$ cat src/rtl/simple_alu_csr_master.sv
// CSR request initiator: queues host commands, issues them one at a time
// on csr_req, and returns the response or a timeout error as a result.
module simple_alu_csr_master #(
    parameter int RegCount      = 8,
    parameter int RegDataWidth  = 32,
    parameter int RegAddrWidth  = $clog2(RegCount),
    parameter int CmdDepth      = 4,
    parameter int TimeoutCycles = 16
) (
    input  logic                       clk_i,
    input  logic                       rst_i,
    input  logic [RegAddrWidth-1:0]    cmd_addr_i,
    input  logic [RegDataWidth-1:0]    cmd_wr_data_i,
    input  logic                       cmd_wr_en_i,
    input  logic                       cmd_valid_i,
    output logic                       cmd_ready_o,
    output logic [RegAddrWidth-1:0]    csr_addr_o,
    output logic [RegDataWidth-1:0]    csr_wr_data_o,
    output logic                       csr_wr_en_o,
    output logic                       csr_req_valid_o,
    input  logic                       csr_req_ready_i,
    input  logic [RegDataWidth-1:0]    csr_rd_data_i,
    input  logic                       csr_rsp_valid_i,
    output logic                       csr_rsp_ready_o,
    output logic [RegDataWidth-1:0]    res_rd_data_o,
    output logic                       res_err_o,
    output logic                       res_valid_o,
    input  logic                       res_ready_i,
    output logic                       busy_o,
    output logic [$clog2(CmdDepth+1)-1:0] cmd_count_o
);

    localparam int PtrW = $clog2(CmdDepth);
    localparam int CntW = $clog2(CmdDepth + 1);
    localparam int TmrW = $clog2(TimeoutCycles);
    localparam int EntW = RegAddrWidth + RegDataWidth + 1;

    localparam logic [1:0] IDLE     = 2'd0;
    localparam logic [1:0] REQ      = 2'd1;
    localparam logic [1:0] WAIT_RSP = 2'd2;
    localparam logic [1:0] RESP     = 2'd3;

    logic [1:0]      state;
    logic [EntW-1:0] mem [CmdDepth];
    logic [PtrW-1:0] wr_ptr;
    logic [PtrW-1:0] rd_ptr;
    logic [CntW-1:0] count;
    logic [TmrW-1:0] tmr;
    logic            rsp_rdy;
    logic            full;
    logic            push;
    logic            pop;

    assign full            = (count == CntW'(CmdDepth));
    assign cmd_ready_o     = !full;
    assign push            = cmd_valid_i && cmd_ready_o;
    assign pop             = (state == IDLE) && (count != '0);
    assign csr_req_valid_o = (state == REQ);
    assign csr_rsp_ready_o = rsp_rdy;
    assign busy_o          = (state != IDLE) || (count != '0);
    assign cmd_count_o     = count;

    // Storage needs no reset: pointers and count define what is valid.
    always_ff @(posedge clk_i) begin
        if (push) begin
            mem[wr_ptr] <= {cmd_wr_en_i, cmd_addr_i, cmd_wr_data_i};
        end
    end

    always_ff @(posedge clk_i) begin
        if (rst_i) begin
            state         <= IDLE;
            wr_ptr        <= '0;
            rd_ptr        <= '0;
            count         <= '0;
            tmr           <= '0;
            rsp_rdy       <= 1'b0;
            csr_addr_o    <= '0;
            csr_wr_data_o <= '0;
            csr_wr_en_o   <= 1'b0;
            res_rd_data_o <= '0;
            res_err_o     <= 1'b0;
            res_valid_o   <= 1'b0;
        end else begin
            rsp_rdy <= 1'b1;
            if (push) begin
                wr_ptr <= wr_ptr + PtrW'(1);
            end
            if (pop) begin
                rd_ptr <= rd_ptr + PtrW'(1);
            end
            count <= count + CntW'(push) - CntW'(pop);

            unique case (state)
                IDLE: begin
                    if (pop) begin
                        {csr_wr_en_o, csr_addr_o, csr_wr_data_o} <= mem[rd_ptr];
                        state <= REQ;
                    end
                end
                REQ: begin
                    if (csr_req_ready_i) begin
                        tmr   <= '0;
                        state <= WAIT_RSP;
                    end
                end
                WAIT_RSP: begin
                    // A response on the final cycle still beats the timeout.
                    if (csr_rsp_valid_i) begin
                        res_rd_data_o <= csr_rd_data_i;
                        res_err_o     <= 1'b0;
                        res_valid_o   <= 1'b1;
                        state         <= RESP;
                    end else if (tmr == TmrW'(TimeoutCycles - 1)) begin
                        res_rd_data_o <= '0;
                        res_err_o     <= 1'b1;
                        res_valid_o   <= 1'b1;
                        state         <= RESP;
                    end else begin
                        tmr <= tmr + TmrW'(1);
                    end
                end
                RESP: begin
                    if (res_ready_i) begin
                        res_valid_o <= 1'b0;
                        state       <= IDLE;
                    end
                end
                default: state <= IDLE;
            endcase
        end
    end

endmodule

$ cat config.mk
export PLATFORM = asap7
export DESIGN_NAME = simple_alu_csr_master
export DESIGN_NICKNAME = d
export VERILOG_FILES = /design/src/rtl/simple_alu_csr_master.sv
export SDC_FILE = /design/constraint.sdc
export NUM_CORES = 1
export LEC_CHECK = 0
export ABC_AREA = 1
export BUFFER_PORTS_ARGS = -buffer_cell BUFx2_ASAP7_75t_R
export CAP_MARGIN = 20
export CORE_ASPECT_RATIO = 1.75
export CORE_MARGIN = 1
export CORE_UTILIZATION = 58
export CORNER = WC
export CTS_CLUSTER_SIZE = 16
export DETAILED_ROUTE_END_ITERATION = 12
export PLACE_DENSITY = 0.81
export SLEW_MARGIN = 40
export SYNTH_ARGS = -nofsm -noshare
export SYNTH_HDL_FRONTEND = slang
export SYNTH_SLANG_ARGS = --single-unit
$ cat constraint.sdc
# times in ps, capacitances in fF
create_clock -name clk_i -period 735 [get_ports clk_i]
set_clock_uncertainty 15 [all_clocks]
set_input_delay 36.75 -clock clk_i [delete_from_list [all_inputs] [get_ports clk_i]]
set_output_delay 36.75 -clock clk_i [all_outputs]
set_load 1 [all_outputs]
* After elaboration in Yosys (flattened, before gate mapping)
Memory sizes are Yosys's and may differ from the RTL's. A register that Yosys moved wholly into a read port is not among the register bits.
Cells that the tools add are included.
** Word-level totals
- Flip-flop bits (word level) :: 48
- Memory bits (writable) :: 144
- Input port bits :: 74
- Output and inout bits :: 77
- Logic and storage cells :: 61
- Memories kept :: 1
** Memories
- mem :: depth 4, width 36, read ports 1, clocked after Yosys merged registers in 1, write ports 1, RTL line 44 : logic [EntW-1:0] mem [CmdDepth];
** Operators by class
- $add $sub $neg :: 5
- Eq/ne operators :: 11
- Muxes and demuxes :: 20
- Reduce and logical (&&, ||, !) cells :: 15
** Operator list (count)
- 32-bit 2-to-1 mux :: 2
- 4-bit 2-to-1 mux :: 3
- 2-bit 2-to-1 mux :: 5
- 2-bit != test (second input constant) :: 4
- 2-bit one-hot mux with 4 select lines :: 1
- 4-bit one-hot mux with 2 select lines :: 1
- 4-bit AND reduction :: 2
- 2-bit nonzero test :: 4
- 1-bit 2-to-1 mux :: 7
- 2-bit by 1-bit adder with 2-bit output (second input constant) :: 2
- 4-bit by 1-bit adder with 4-bit output (second input constant) :: 1
- 2-bit equality test (second input constant) :: 2
- 4-bit equality test (second input constant) :: 1
- 2-bit AND reduction :: 2
- 3-bit by 1-bit adder with 3-bit output :: 1
- 3-bit equality test (second input constant) :: 1
- 3-bit != test (second input constant) :: 1
- 3-bit AND reduction :: 1
- 3-bit nonzero test :: 1
- 3-bit by 1-bit subtractor with 3-bit output :: 1
- 2-bit by 1-bit equality test with 1-bit output (second input constant) :: 1
- 1-bit logical AND :: 2
- 2-bit logical NOT :: 1
- 2-bit by 1-bit != test with 1-bit output (second input constant) :: 1
- other kinds (3) :: 3

* Logic depth before layout (Yosys ltp)
Gate-level depths: netlist (run 1).
- Depth after elaboration :: 5
- Gate-level depth with buffers :: 10
- Gate-level depth less buffers :: 8

* Worst setup path before layout (run 1)
No wires, ideal clock.
- Kind :: flip-flop to flip-flop
- Start :: register count[1], in the netlist cmd_count_o[1]
- End :: register count[2], in the netlist cmd_count_o[2]
- Library setup time :: 28.8 ps
- Arrival :: 491.1 ps
- Data required time :: 691.2 ps
- Path slack :: 200.1 ps
- Cell stages (with the launch flop) :: 11
- Path buffers :: 2
- Clock period less this slack :: 534.9 ps
- Cell sequence :: DFFHQNx1 > NAND2x1 > OAI21x1 > INVx1 > BUFx2 > BUFx3 > NAND2x1 > FAx1 > XOR2x2 > AOI21x1 > OA21x2
** Between the ends
- Word-level cells in the longest chain between the ends :: 5
- Elaborated cells on any way between the ends :: 7
- Those cells by class :: add/sub: 2; eq/ne: 1; reduce/logical: 4
** RTL lines
- start, declared :: RTL line 47 : logic [CntW-1:0] count;
- start signal, assigned :: RTL line 92 : count <= count + CntW'(push) - CntW'(pop);
- 3-bit equality test :: RTL line 54 : assign full = (count == CntW'(CmdDepth));
- 1-bit logical NOT :: RTL line 55 : assign cmd_ready_o = !full;
- 1-bit logical AND :: RTL line 56 : assign push = cmd_valid_i && cmd_ready_o;
- 3-bit by 1-bit adder with 3-bit output :: RTL line 92
- 3-bit by 1-bit subtractor with 3-bit output (*) :: RTL line 92
Mark *: on every way between the ends. The rest lies on a longest branch, timed or not.
A chain may end at the register's enable or synchronous reset.

* Worst setup path after layout (run 1)
- Start :: register count[1], in the netlist cmd_count_o[1]
- End :: memory mem[3][16] (netlist bit)
** Between the ends
- Word-level cells in the longest chain between the ends :: 5
** RTL lines
- 3-bit equality test :: RTL line 54
- 1-bit logical NOT :: RTL line 55
- 1-bit logical AND :: RTL line 56
- 1-bit 2-to-1 mux :: RTL line 65 : if (push) begin
- 1-bit 2-to-1 mux (not written as such) :: RTL line 66 : mem[wr_ptr] <= {cmd_wr_en_i, cmd_addr_i, cmd_wr_data_i};
- end, declared :: RTL line 44
Every way passes these cells.

==> results of run 1 <==
## cells by family (layout without fill, tap and decap cells)
group,Yosys count,count (layout),share of synthesized area
DFF,228,228,0.4531
adders and majority gates,1,1,0.001391
buffers and inverters,166,638,0.06786
and+or+nand+nor,372,372,0.2244
AOI/OAI and AO/OA,367,367,0.2511
xor gates and xnor gates,2,2,0.002186
## worst max-delay path, cell delays in order, from the launching register on
cell	delay (ps)
DFFHQNx1	112
NAND2x1	43
OAI21x1	67
NOR2x2	49
NAND2x2	79
BUFx5	92
OA21x2	50
## synth_stat cells (all sizes together)
library cell,n
AND2,24
AO21,168
DFFHQN,228
AND3,17
NAND3,2
NOR2,148
AOI211,2
BUF,74
OR3,3
AOI21,67
OA22,10
OAI21,19
INV,92
XOR2,2
NOR3,1
NAND2,177
FA,1
OA21,101
## power by group through the flow
| stage | logic (W) | registers (W) | clock network [W] |
|---|---|---|---|
| 2_1_floorplan | 0.000467 | 0.000584 | 0 |
| 3_3_place_gp | 0.000534 | 0.000591 | 0 |
| 3_5_place_dp | 0.000537 | 0.000592 | 0 |
| 4_1_cts | 0.000580 | 0.000582 | 0.000200 |
| 5_1_grt | 0.000643 | 0.000590 | 0.000209 |
| 6_report | 0.000611 | 0.000583 | 0.000198 |
## layout make-up
type	instances	area, sq um	share of cell area
multi-input combinational	742	70.32	0.3679
sequential	228	66.53	0.3481
timing repair buffer	504	40.17	0.2101
clock buffer	42	5.482	0.02868
tap	154	4.491	0.02349
inverter	92	4.155	0.02174
## how the worst max path moves through the flow
stage                              start        endpoint  slack (ps)  depth (start not counted)
after floorplan           cmd_count_o[1]  cmd_count_o[2]         200                         10
after global routing      cmd_count_o[1]      mem[3][16]         168                          6
after CTS                 cmd_count_o[1]      mem[3][16]         193                          6
after detailed placement  cmd_count_o[1]      mem[3][16]         196                          6
after global placement    cmd_count_o[1]  cmd_count_o[2]         200                          8
final                     cmd_count_o[1]      mem[3][16]         187                          6
## metrics by stage
| stage | total power [W] | cell area, sq um | instances |
|---|---|---|---|
| final | 0.001392 | 191.1 | 1762 |
| after global routing | 0.001442 | 191.1 | 1762 |
| after CTS | 0.001362 | 185.2 | 1711 |
| after detailed placement | 0.001129 | 158.9 | 1383 |
| after global placement | 0.001125 | 157.7 | 1379 |
| after floorplan | 0.001051 | 146.7 | 1136 |
## layout by cell type (no fill, tap or decap), drive strengths merged, types with 10 or more instances in the layout
master	netlist	final
BUF	74	546
DFFHQN	228	228
NAND2	177	177
AO21	168	168
NOR2	148	148
OA21	101	101
INV	92	92
AOI21	67	67
AND2	24	24
OAI21	19	19
AND3	17	17
OA22	10	10
## registers in the layout, summed over array words and instances (netlist names)
register / count
mem: 144
csr_wr_en_o: 1
res_err_o: 1
state: 2
res_valid_o: 1
wr_ptr: 2
res_rd_data_o: 32
csr_rsp_ready_o: 1
csr_wr_data_o: 32
rd_ptr: 2
csr_addr_o: 3
cmd_count_o: 3
tmr: 4
## per-layer routing
metal | track usage | up-vias
M6 | 0 | 0
M2 | 0.2479 | 5898
M5 | 0.02819 | 2
M3 | 0.2515 | 618
M1 | - | 4569
M7 | 0 | -
M4 | 0.02541 | 94
==> run metrics, run 1 <==
Seq pwr share=0.419; Detailed Route Iter0 Violations=150; ant diodes=0; Clk pin slew, worst setup/hold paths=around 25 ps; fin crit share=0.7461; Hold Path Stages=6; io pins=around 150; reg2reg path depth=6; clk buf depth=3; Clk network pwr share=0.142; sequential area share after synthesis=0.4531; measured slew at the worst slew-check pin=between 150 and 200 ps; post-synthesis area per instance=0.1292 sq um; RR Endpoint=mem[3][16]; Int Power=0.0009431 W; Die Wd=14.02 um; IO Port Bufs=150; Remaining DRCs=0; #FFs+latches synth=228; Sw Share=0.3210; via/cell ratio=around 6.3; gr usage total=0.1143; WP data arrival=648 ps; pre-CTS setup slack=around 200 ps; TritonRoute pass-1 iters=6; CP max FO=27; CTS tree=built; hold slack=between 10 and 15 ps; Hold-fix buffers, CTS=approximately 290; RSZ-0062 raised after global routing=false; Max Cap Viol=0; CP Capture Type=flip-flop; Area growth, synth to finish=30.25%; Combinational Power Share=0.439; DPL Wire Length=1.672 mm; Mapped Area=about 150 sq um; H-tree depth=1; core area=roughly 250 sq um; Hold WC Path Type=in -> reg; WP data required=around 830 ps; wire per inst=1.793 um; Die H=approximately 23 um; later-pin clock latency in the skew report=~140 ps; first-pass GRT wire length=4.956 mm; ANT nets after route=0; endpoints failing hold=0; vias in the first global route=between 10,000 and 15,000; Fmax=1823 MHz; Reg2Reg Launch Point=cmd_count_o[1]; gr ovfl total=0; post-CTS setup buffers=0; share of post-route cells with drive strength above 1=0.4303; Hold EP=state[1]; top cell type's share of synthesized area=0.4531; Setup WS post-layout=approximately 190 ps; WL M4=about 310 um; top post-synthesis cells by area=DFFHQNx1 45%, NAND2x1 10%, AO21x1 10%; Switching Power=roughly 0.00045 W; PwrDens=about 7300 nW/um^2; Peak VDD IR=roughly 0.0027 V; Routed WL=roughly 3.2 mm; M3 wire len=between 1.5 and 2 mm; final core utilization=0.7669; Fillers=~1,200; GPL Wtd Cong=roughly 0.55; flop2flop setup slack=around 190 ps; syn nets=approximately 1,200; min-delay src=csr_rsp_valid_i; clock sinks=228; Slew Viols, Final=0; CTS buffer count=25; Yosys Warn Count=1; Clock Tree Root=BUFx4; Setup Viol. Count Final=0; M2 wire length=~1.1 mm; Final min period=between 500 and 600 ps; post-synth cell types=22; Synth Instances=between 1,000 and 1,500; Max-Slew Margin vs Limit=0.3899; Initial Util=0.5888; Die Area=roughly 320 sq um; Critical Path Start Type=flip-flop; fin nets=between 1,500 and 2,000; largest area contributor in the netlist=DFFHQNx1; Crit Path Category=reg -> reg; post_cts resized=0; vias=11,180; largest net degree at the start of global routing=75; Fin Setup TNS=0 ps; # rows=77; cell leakage power=2420 nW; status=finished clean
Power figures use the tool's default switching activity.
==> inputs of run 2 (changes only) <==
- CORE_UTILIZATION: 58 -> 53
- PLACE_DENSITY: 0.81 -> 0.79
- clock period: 735 -> 480 ps (I/O delays scaled with it)
==> run 2 against run 1 <==
Utilization fell by 8.3 points. Register-to-register slack got worse by 160 ps. Final cell count fell by 2.6%. Sequential power rose by 53%. Sequential cell count did not move. Global-route usage fell by 0.90 points. Largest cell class unchanged. Power rose by 55%.
==> run metrics, run 2 (same netlist as run 1, synthesis figures left out) <==
vias=10,810 (-3.3%); measured slew at the worst slew-check pin=169.5 ps (-25.76 ps); Clock Tree Root=BUFx8; first-pass GRT wire length=4.988 mm (+0.65%); Final Non-Filler Cells=1,717 (-2.6%); RSZ-0062 raised after global routing=false; post-CTS setup buffers=0 (unchanged); Peak VDD IR=0.004372 V (+63%); CP Capture Type=flip-flop; Routed WL=3.045 mm (-3.6%); Die Wd=14.58 um (+4.0%); Fillers=1,370 (+18%); io pins=151 (unchanged); ANT nets after route=0 (unchanged); WL M4=294 um (-4.5%); Detailed Route Iter0 Violations=195 (+30%); cell leakage power=2329 nW (-3.8%); PwrDens=11,540 nW/um^2 (+58%); gr usage total=0.1053 (-0.008992); Setup Viol. Count Final=0 (unchanged); core area=274.0 sq um (+9.9%); # rows=81 (+5.2%); Max-Slew Margin vs Limit=0.4704 (+0.08051); TritonRoute pass-1 iters=3 (-3); Area growth, synth to finish=27.72%; status=finished clean; Crit Path Category=reg -> reg; CTS buffer count=18 (-28%); Biggest register=mem; dpl cells=1,406 (+1.7%); ant diodes=0 (unchanged); largest registers=mem: 144 flops, csr_wr_data_o: 32 flops, res_rd_data_o: 32 flops; DPL Wire Length=1.805 mm (+8.0%); most common cell after layout, fill and taps aside=BUFx2; CTS tree=built; endpoints failing hold=0 (unchanged); clock sinks=228 (unchanged); Remaining DRCs=0 (unchanged); clk buf depth=3 (unchanged); share of post-route cells with drive strength above 1=0.4109 (-0.01942); Die H=24.01 um (+4.2%); largest net degree at the start of global routing=55 (-27%); GPL Wtd Cong=0.5373 (-1.6%); Critical Path Start Type=flip-flop; Clk pin slew, worst setup/hold paths=19 ps (-6 ps); total power=0.002163 W (+55%); Slew Viols, Final=0 (unchanged); vias in the first global route=10,540 (-0.028%); Max Cap Viol=0 (unchanged); gr ovfl total=0 (unchanged); via/cell ratio=6.294 (-0.81%); Hold WC Path Type=in -> reg; M3 wire len=1.600 mm (-1.9%); later-pin clock latency in the skew report=122 ps (-19 ps); CP max FO=52 (+93%); most frequent cells in the layout=448 x BUFx2, 226 x DFFHQNx1, 175 x NAND2x1, 167 x AO21x1, 147 x NOR2x1; IO Port Bufs=150 (unchanged); fin crit share=0.9505 (+0.2044); M2 wire length=1.076 mm (-4.3%); Fmax=2192 MHz (+20%); Initial Util=0.5356 (-0.05320); H-tree depth=1 (unchanged); WP data arrival=550 ps (-97 ps); Final min period=456.2 ps (-92.17 ps); wire per inst=1.773 um (-1.1%); fin nets=1,624 (-2.6%); Die Area=350.0 sq um (+8.3%); max reg flops=144 (unchanged); WP data required=574 ps (-260 ps); pre-CTS setup slack=26.98 ps (-169.0 ps); Setup WS post-layout=23.76 ps (-162.8 ps)
[run 2: repair_timing]
| item | CTS | global route |
|---|---|---|
| endpoints found under the setup margin | 0 | 7 |
| gates resized for setup | 0 | 4 |
| hold endpoints to repair | 199 | 0 |
| hold buffers | 285 | 0 |
[run 2: routing by layer]
layer / up-vias / track usage / part of all wire
M2: 5746 / 0.2266 / 0.35
M3: 519 / 0.2368 / 0.53
M7: - / 0 / 0
M1: 4472 / - / -
M6: 0 / 0 / 0
M4: 70 / 0.02130 / 0.097
M5: 0 / 0.02318 / 0.025
[run 2: final timing paths]
path	startpoint	slack (ps)	depth (start not counted)	end
hold reg to reg	res_err_o	78	1	res_err_o
setup reg to reg	cmd_count_o[0]	24	8	mem[2][17]
hold / removal	cmd_valid_i	3	6	cmd_count_o[0]
setup / recovery	cmd_count_o[0]	24	8	mem[2][17]
[run 2: metrics by stage]
| stage | utilization | area [sq um] | setup TNS [ps] | hold WS (ps) |
|---|---|---|---|---|
| 3_5_place_dp | 0.5843 | 160.1 | 0 | 52.47 |
| 3_3_place_gp | 0.5843 | 160.1 | 0 | 51.76 |
| 5_1_grt | 0.6841 | 187.4 | 0 | 0.6164 |
| 6_report | 0.6841 | 187.4 | 0 | 2.882 |
| 2_1_floorplan | - | 147.0 | -6.573 | 21.72 |
| 4_1_cts | 0.6837 | 187.3 | 0 | 2.122 |
[run 2: layout make-up]
cell class / count / area (sq um) / share of cell area
multi-input combinational: 742 / 70.32 / 0.3752
sequential: 228 / 66.53 / 0.3550
timing repair buffer: 467 / 35.30 / 0.1883
clock buffer: 25 / 6.094 / 0.03252
tap: 162 / 4.724 / 0.02520
inverter: 92 / 4.112 / 0.02194
clock inverter: 1 / 0.3499 / 0.001867
[run 2: critical path, cell delays in order (launching register included)]
cell and delay [ps]:
DFFHQNx1 92, NAND2x1 44, OAI21x1 28, BUFx3 44, NOR2x1 25, BUFx8 67
NOR2x1 35, AO21x1 37, BUFx2 29
[run 2: power breakdown]
group | switching (W) | leakage [nW] | total (W) | internal, W
clock network | 0.000156 | 132 | 0.000362 | 0.000206
registers | 0.000117 | 682 | 0.000892 | 0.000775
logic | 0.000417 | 1510 | 0.000909 | 0.000490
==> inputs of run 3 (changes only) <==
- ABC_AREA: 1 -> not set
- CORE_UTILIZATION: 53 -> 52
- PLACE_DENSITY: 0.79 -> 0.77
==> run 3 against run 2 <==
Register-to-register slack got worse by 7 ps. Setup slack worse by 6.8 ps. Global-route usage decreased by 0.67 points. Critical path depth is the same. Synthesized cell count fell by 0.53%. Power fell by 1.3%. Via count decreased by 3.6%.
==> run metrics, run 3 <==
CP most frequent cell=XNOR2x2; Die Wd=14.59 um (about the same); largest area contributor in the netlist=DFFHQNx1; core area=274.0 sq um (unchanged); xor and xnor area share after synthesis=0.007786 (+0.005600); share of post-route cells with drive strength above 1=0.4224 (+0.01149); Detailed Route Iter0 Violations=179 (-8.2%); Die Area=350.5 sq um (+0.12%); storage element area=66.53 sq um (unchanged); # rows=81 (unchanged); IO Port Bufs=150 (unchanged); via/cell ratio=6.412 (+1.9%); TritonRoute pass-1 iters=3 (unchanged); Mapped Area=144.2 sq um (-1.7%); largest family of logic cells by synthesized area=compound AO/OA/AOI/OAI gates; worst-path cell chain=NAND2x1 > OA211x2 > XNOR2x2 > NOR2x1 > FAx1 > XNOR2x2 > XNOR2x2 > AND2x2; Setup crit end=cmd_count_o[2]; Max Cap Viol=0 (unchanged); status=finished clean; top cell type's share of synthesized area=0.4611 (+0.008017); ys async rst share=0 (unchanged); area of the multi-input gates=60.67 sq um (-14%); M3 wire len=1.484 mm (-7.2%); cell leakage power=2146 nW (-7.9%); wire per inst=1.778 um (+0.28%); largest registers=mem: 144 flops, csr_wr_data_o: 32 flops, res_rd_data_o: 32 flops; post-synthesis simple-gate area fraction=0.1970 (-0.02747); post-synthesis area per instance=0.1276 sq um (-1.2%); compound-gate portion of the synthesized area=0.2146 (-0.03651); #FFs+latches synth=228 (unchanged); Initial Util=0.5263 (-0.009314); io pins=151 (unchanged); Synth Flop Type=DFFHQNx1; Critical Path Start Type=flip-flop; Area growth, synth to finish=22.82%; CP max FO=5 (-90%); post-synthesis adder-cell area fraction=0.001416 (+0.00002461); Final min period=463.1 ps (+6.836 ps); gr ovfl total=0 (unchanged); Worst Setup SP=cmd_count_o[0]; flop2flop setup slack=17 ps (-7 ps); H-tree depth=1 (unchanged); Biggest register=mem; final core utilization=0.6464 (-0.03768); clock sinks=228 (unchanged); Crit Path Category=reg -> reg; CP Capture Type=flip-flop; Synth Instances=1,130 (-0.53%); measured slew at the worst slew-check pin=171.3 ps (+1.839 ps); Crit-path slowest cell=DFFHQNx1; vias in the first global route=9,790 (-7.1%); most common cell after layout, fill and taps aside=BUFx2; fin nets=1,532 (-5.7%); CTS buffer count=18 (unchanged); CTS tree=built; post-layout instance area=177.1 sq um (-5.5%); top-count cell post-synth=DFFHQNx1; critical path's largest stage delay=84 ps (-8 ps); sequential area share after synthesis=0.4611 (+0.008017); Remaining DRCs=0 (unchanged); GPL Wtd Cong=0.5346 (-0.50%); Clk pin slew, worst setup/hold paths=23 ps (+4 ps); Clock Tree Root=BUFx8; Setup WS post-layout=16.92 ps (-6.837 ps); pre-CTS setup slack=15.25 ps (-11.73 ps); Max-Slew Margin vs Limit=0.4647 (-0.005746); Slew Viols, Final=0 (unchanged); most frequent cells in the layout=404 x BUFx2, 226 x DFFHQNx1, 156 x INVx1, 150 x NOR2x1, 147 x AO21x1; Fmax=2159 MHz (-1.5%); total power=0.002134 W (-1.3%); ANT nets after route=0 (unchanged); vias=10,420 (-3.6%); gr usage total=0.09865 (-0.006689); Die H=24.03 um (about the same); ant diodes=0 (unchanged); max reg flops=144 (unchanged); endpoints failing hold=0 (unchanged); clk buf depth=3 (unchanged); first-pass GRT wire length=4.617 mm (-7.4%); Fillers=1,335 (-2.6%); Placed Area=153.4 sq um (-4.2%); Peak VDD IR=0.004239 V (-3.0%); PwrDens=12,050 nW/um^2 (+4.4%); Yosys Warn Count=1 (unchanged); DPL Wire Length=1.725 mm (-4.5%); Setup Viol. Count Final=0 (unchanged); largest net degree at the start of global routing=64 (+16%); Routed WL=2.890 mm (-5.1%); top post-synthesis cells by area=DFFHQNx1 46%, NOR2x1 9.1%, OA211x2 9.0%; WL M4=286 um (-2.7%); Hold WC Path Type=in -> reg; most common library cells after synthesis=228 x DFFHQNx1, 158 x INVx1, 150 x NOR2x1, 147 x AO21x1, 111 x OA211x2; post-synth cell types=26 (+18%); reg2reg path depth=8 (unchanged); fin crit share=0.9647 (+0.01424); later-pin clock latency in the skew report=121 ps (about the same); WP data arrival=549 ps (-2 ps); Reg2Reg Launch Point=cmd_count_o[0]; M2 wire length=1.047 mm (-2.7%); syn nets=1,205 (-0.50%); WP data required=565 ps (-9 ps); RR Endpoint=cmd_count_o[2]; Fin Setup TNS=0 ps (unchanged)
-- run 3: repair_timing --
item                                    in CTS  in global routing
endpoints found under the hold margin      186                  1
endpoints found under the setup margin       0                  8
gates resized for setup                      0                  6
hold buffers                               234                  1
setup buffers                                0                  0
-- run 3: report_power, final --
group	internal, W	switching (W)	total [W]
Combinational	0.000488	0.000358	0.000847
Sequential	0.000797	0.000126	0.000924
Clock	0.000206	0.000157	0.000363
-- run 3: worst min-delay path by stage --
stage	start	to	slack, ps	cells past startpoint
2_1_floorplan	cmd_wr_data_i[10]	mem[0][10]	22	1
3_3_place_gp	cmd_wr_data_i[27]	mem[1][27]	54	2
3_5_place_dp	cmd_wr_data_i[27]	mem[3][27]	54	2
4_1_cts	csr_rd_data_i[7]	res_rd_data_o[7]	0.08	5
5_1_grt	csr_rd_data_i[12]	res_rd_data_o[12]	0.1	5
6_report	cmd_wr_data_i[24]	mem[0][24]	3	5
-- run 3: area by class of cell --
cell class / instances / area share
tap: 162 / 0.02667
multi-input combinational: 629 / 0.3426
clock buffer: 25 / 0.03441
timing repair buffer: 420 / 0.1789
inverter: 160 / 0.03985
sequential: 228 / 0.3756
clock inverter: 1 / 0.001976
-- run 3: critical path: cells and delay by family, from the launching register on --
family | cells | cell delay, ps
and+or+nand+nor | 3 | 84
adders and majority gates | 1 | 42
DFF | 1 | 84
xor gates and xnor gates | 3 | 158
AOI/OAI and AO/OA | 1 | 59
-- run 3: kinds of logic (layout without fill, tap and decap cells) --
logic type,count (synthesis),count (layout)
fa+ha+maj,1,1
flops,228,228
xor+xnor,7,7
buf+inv,273,606
compound gates,298,298
simple gates,323,323
-- run 3: layer usage --
| layer | GRT usage | part of all wire |
|---|---|---|
| M5 | 0.02295 | 0.025 |
| M3 | 0.2190 | 0.51 |
| M4 | 0.02159 | 0.099 |
| M6 | 0 | 0 |
| M2 | 0.2133 | 0.36 |
| M7 | 0 | 0 |
-- run 3: metrics by stage --
stage	hold slack [ps]	instances
2_1_floorplan	21.72	1130
3_3_place_gp	54.25	1364
3_5_place_dp	54.10	1364
4_1_cts	0.08130	1624
5_1_grt	0.1027	1625
6_report	3.127	1625
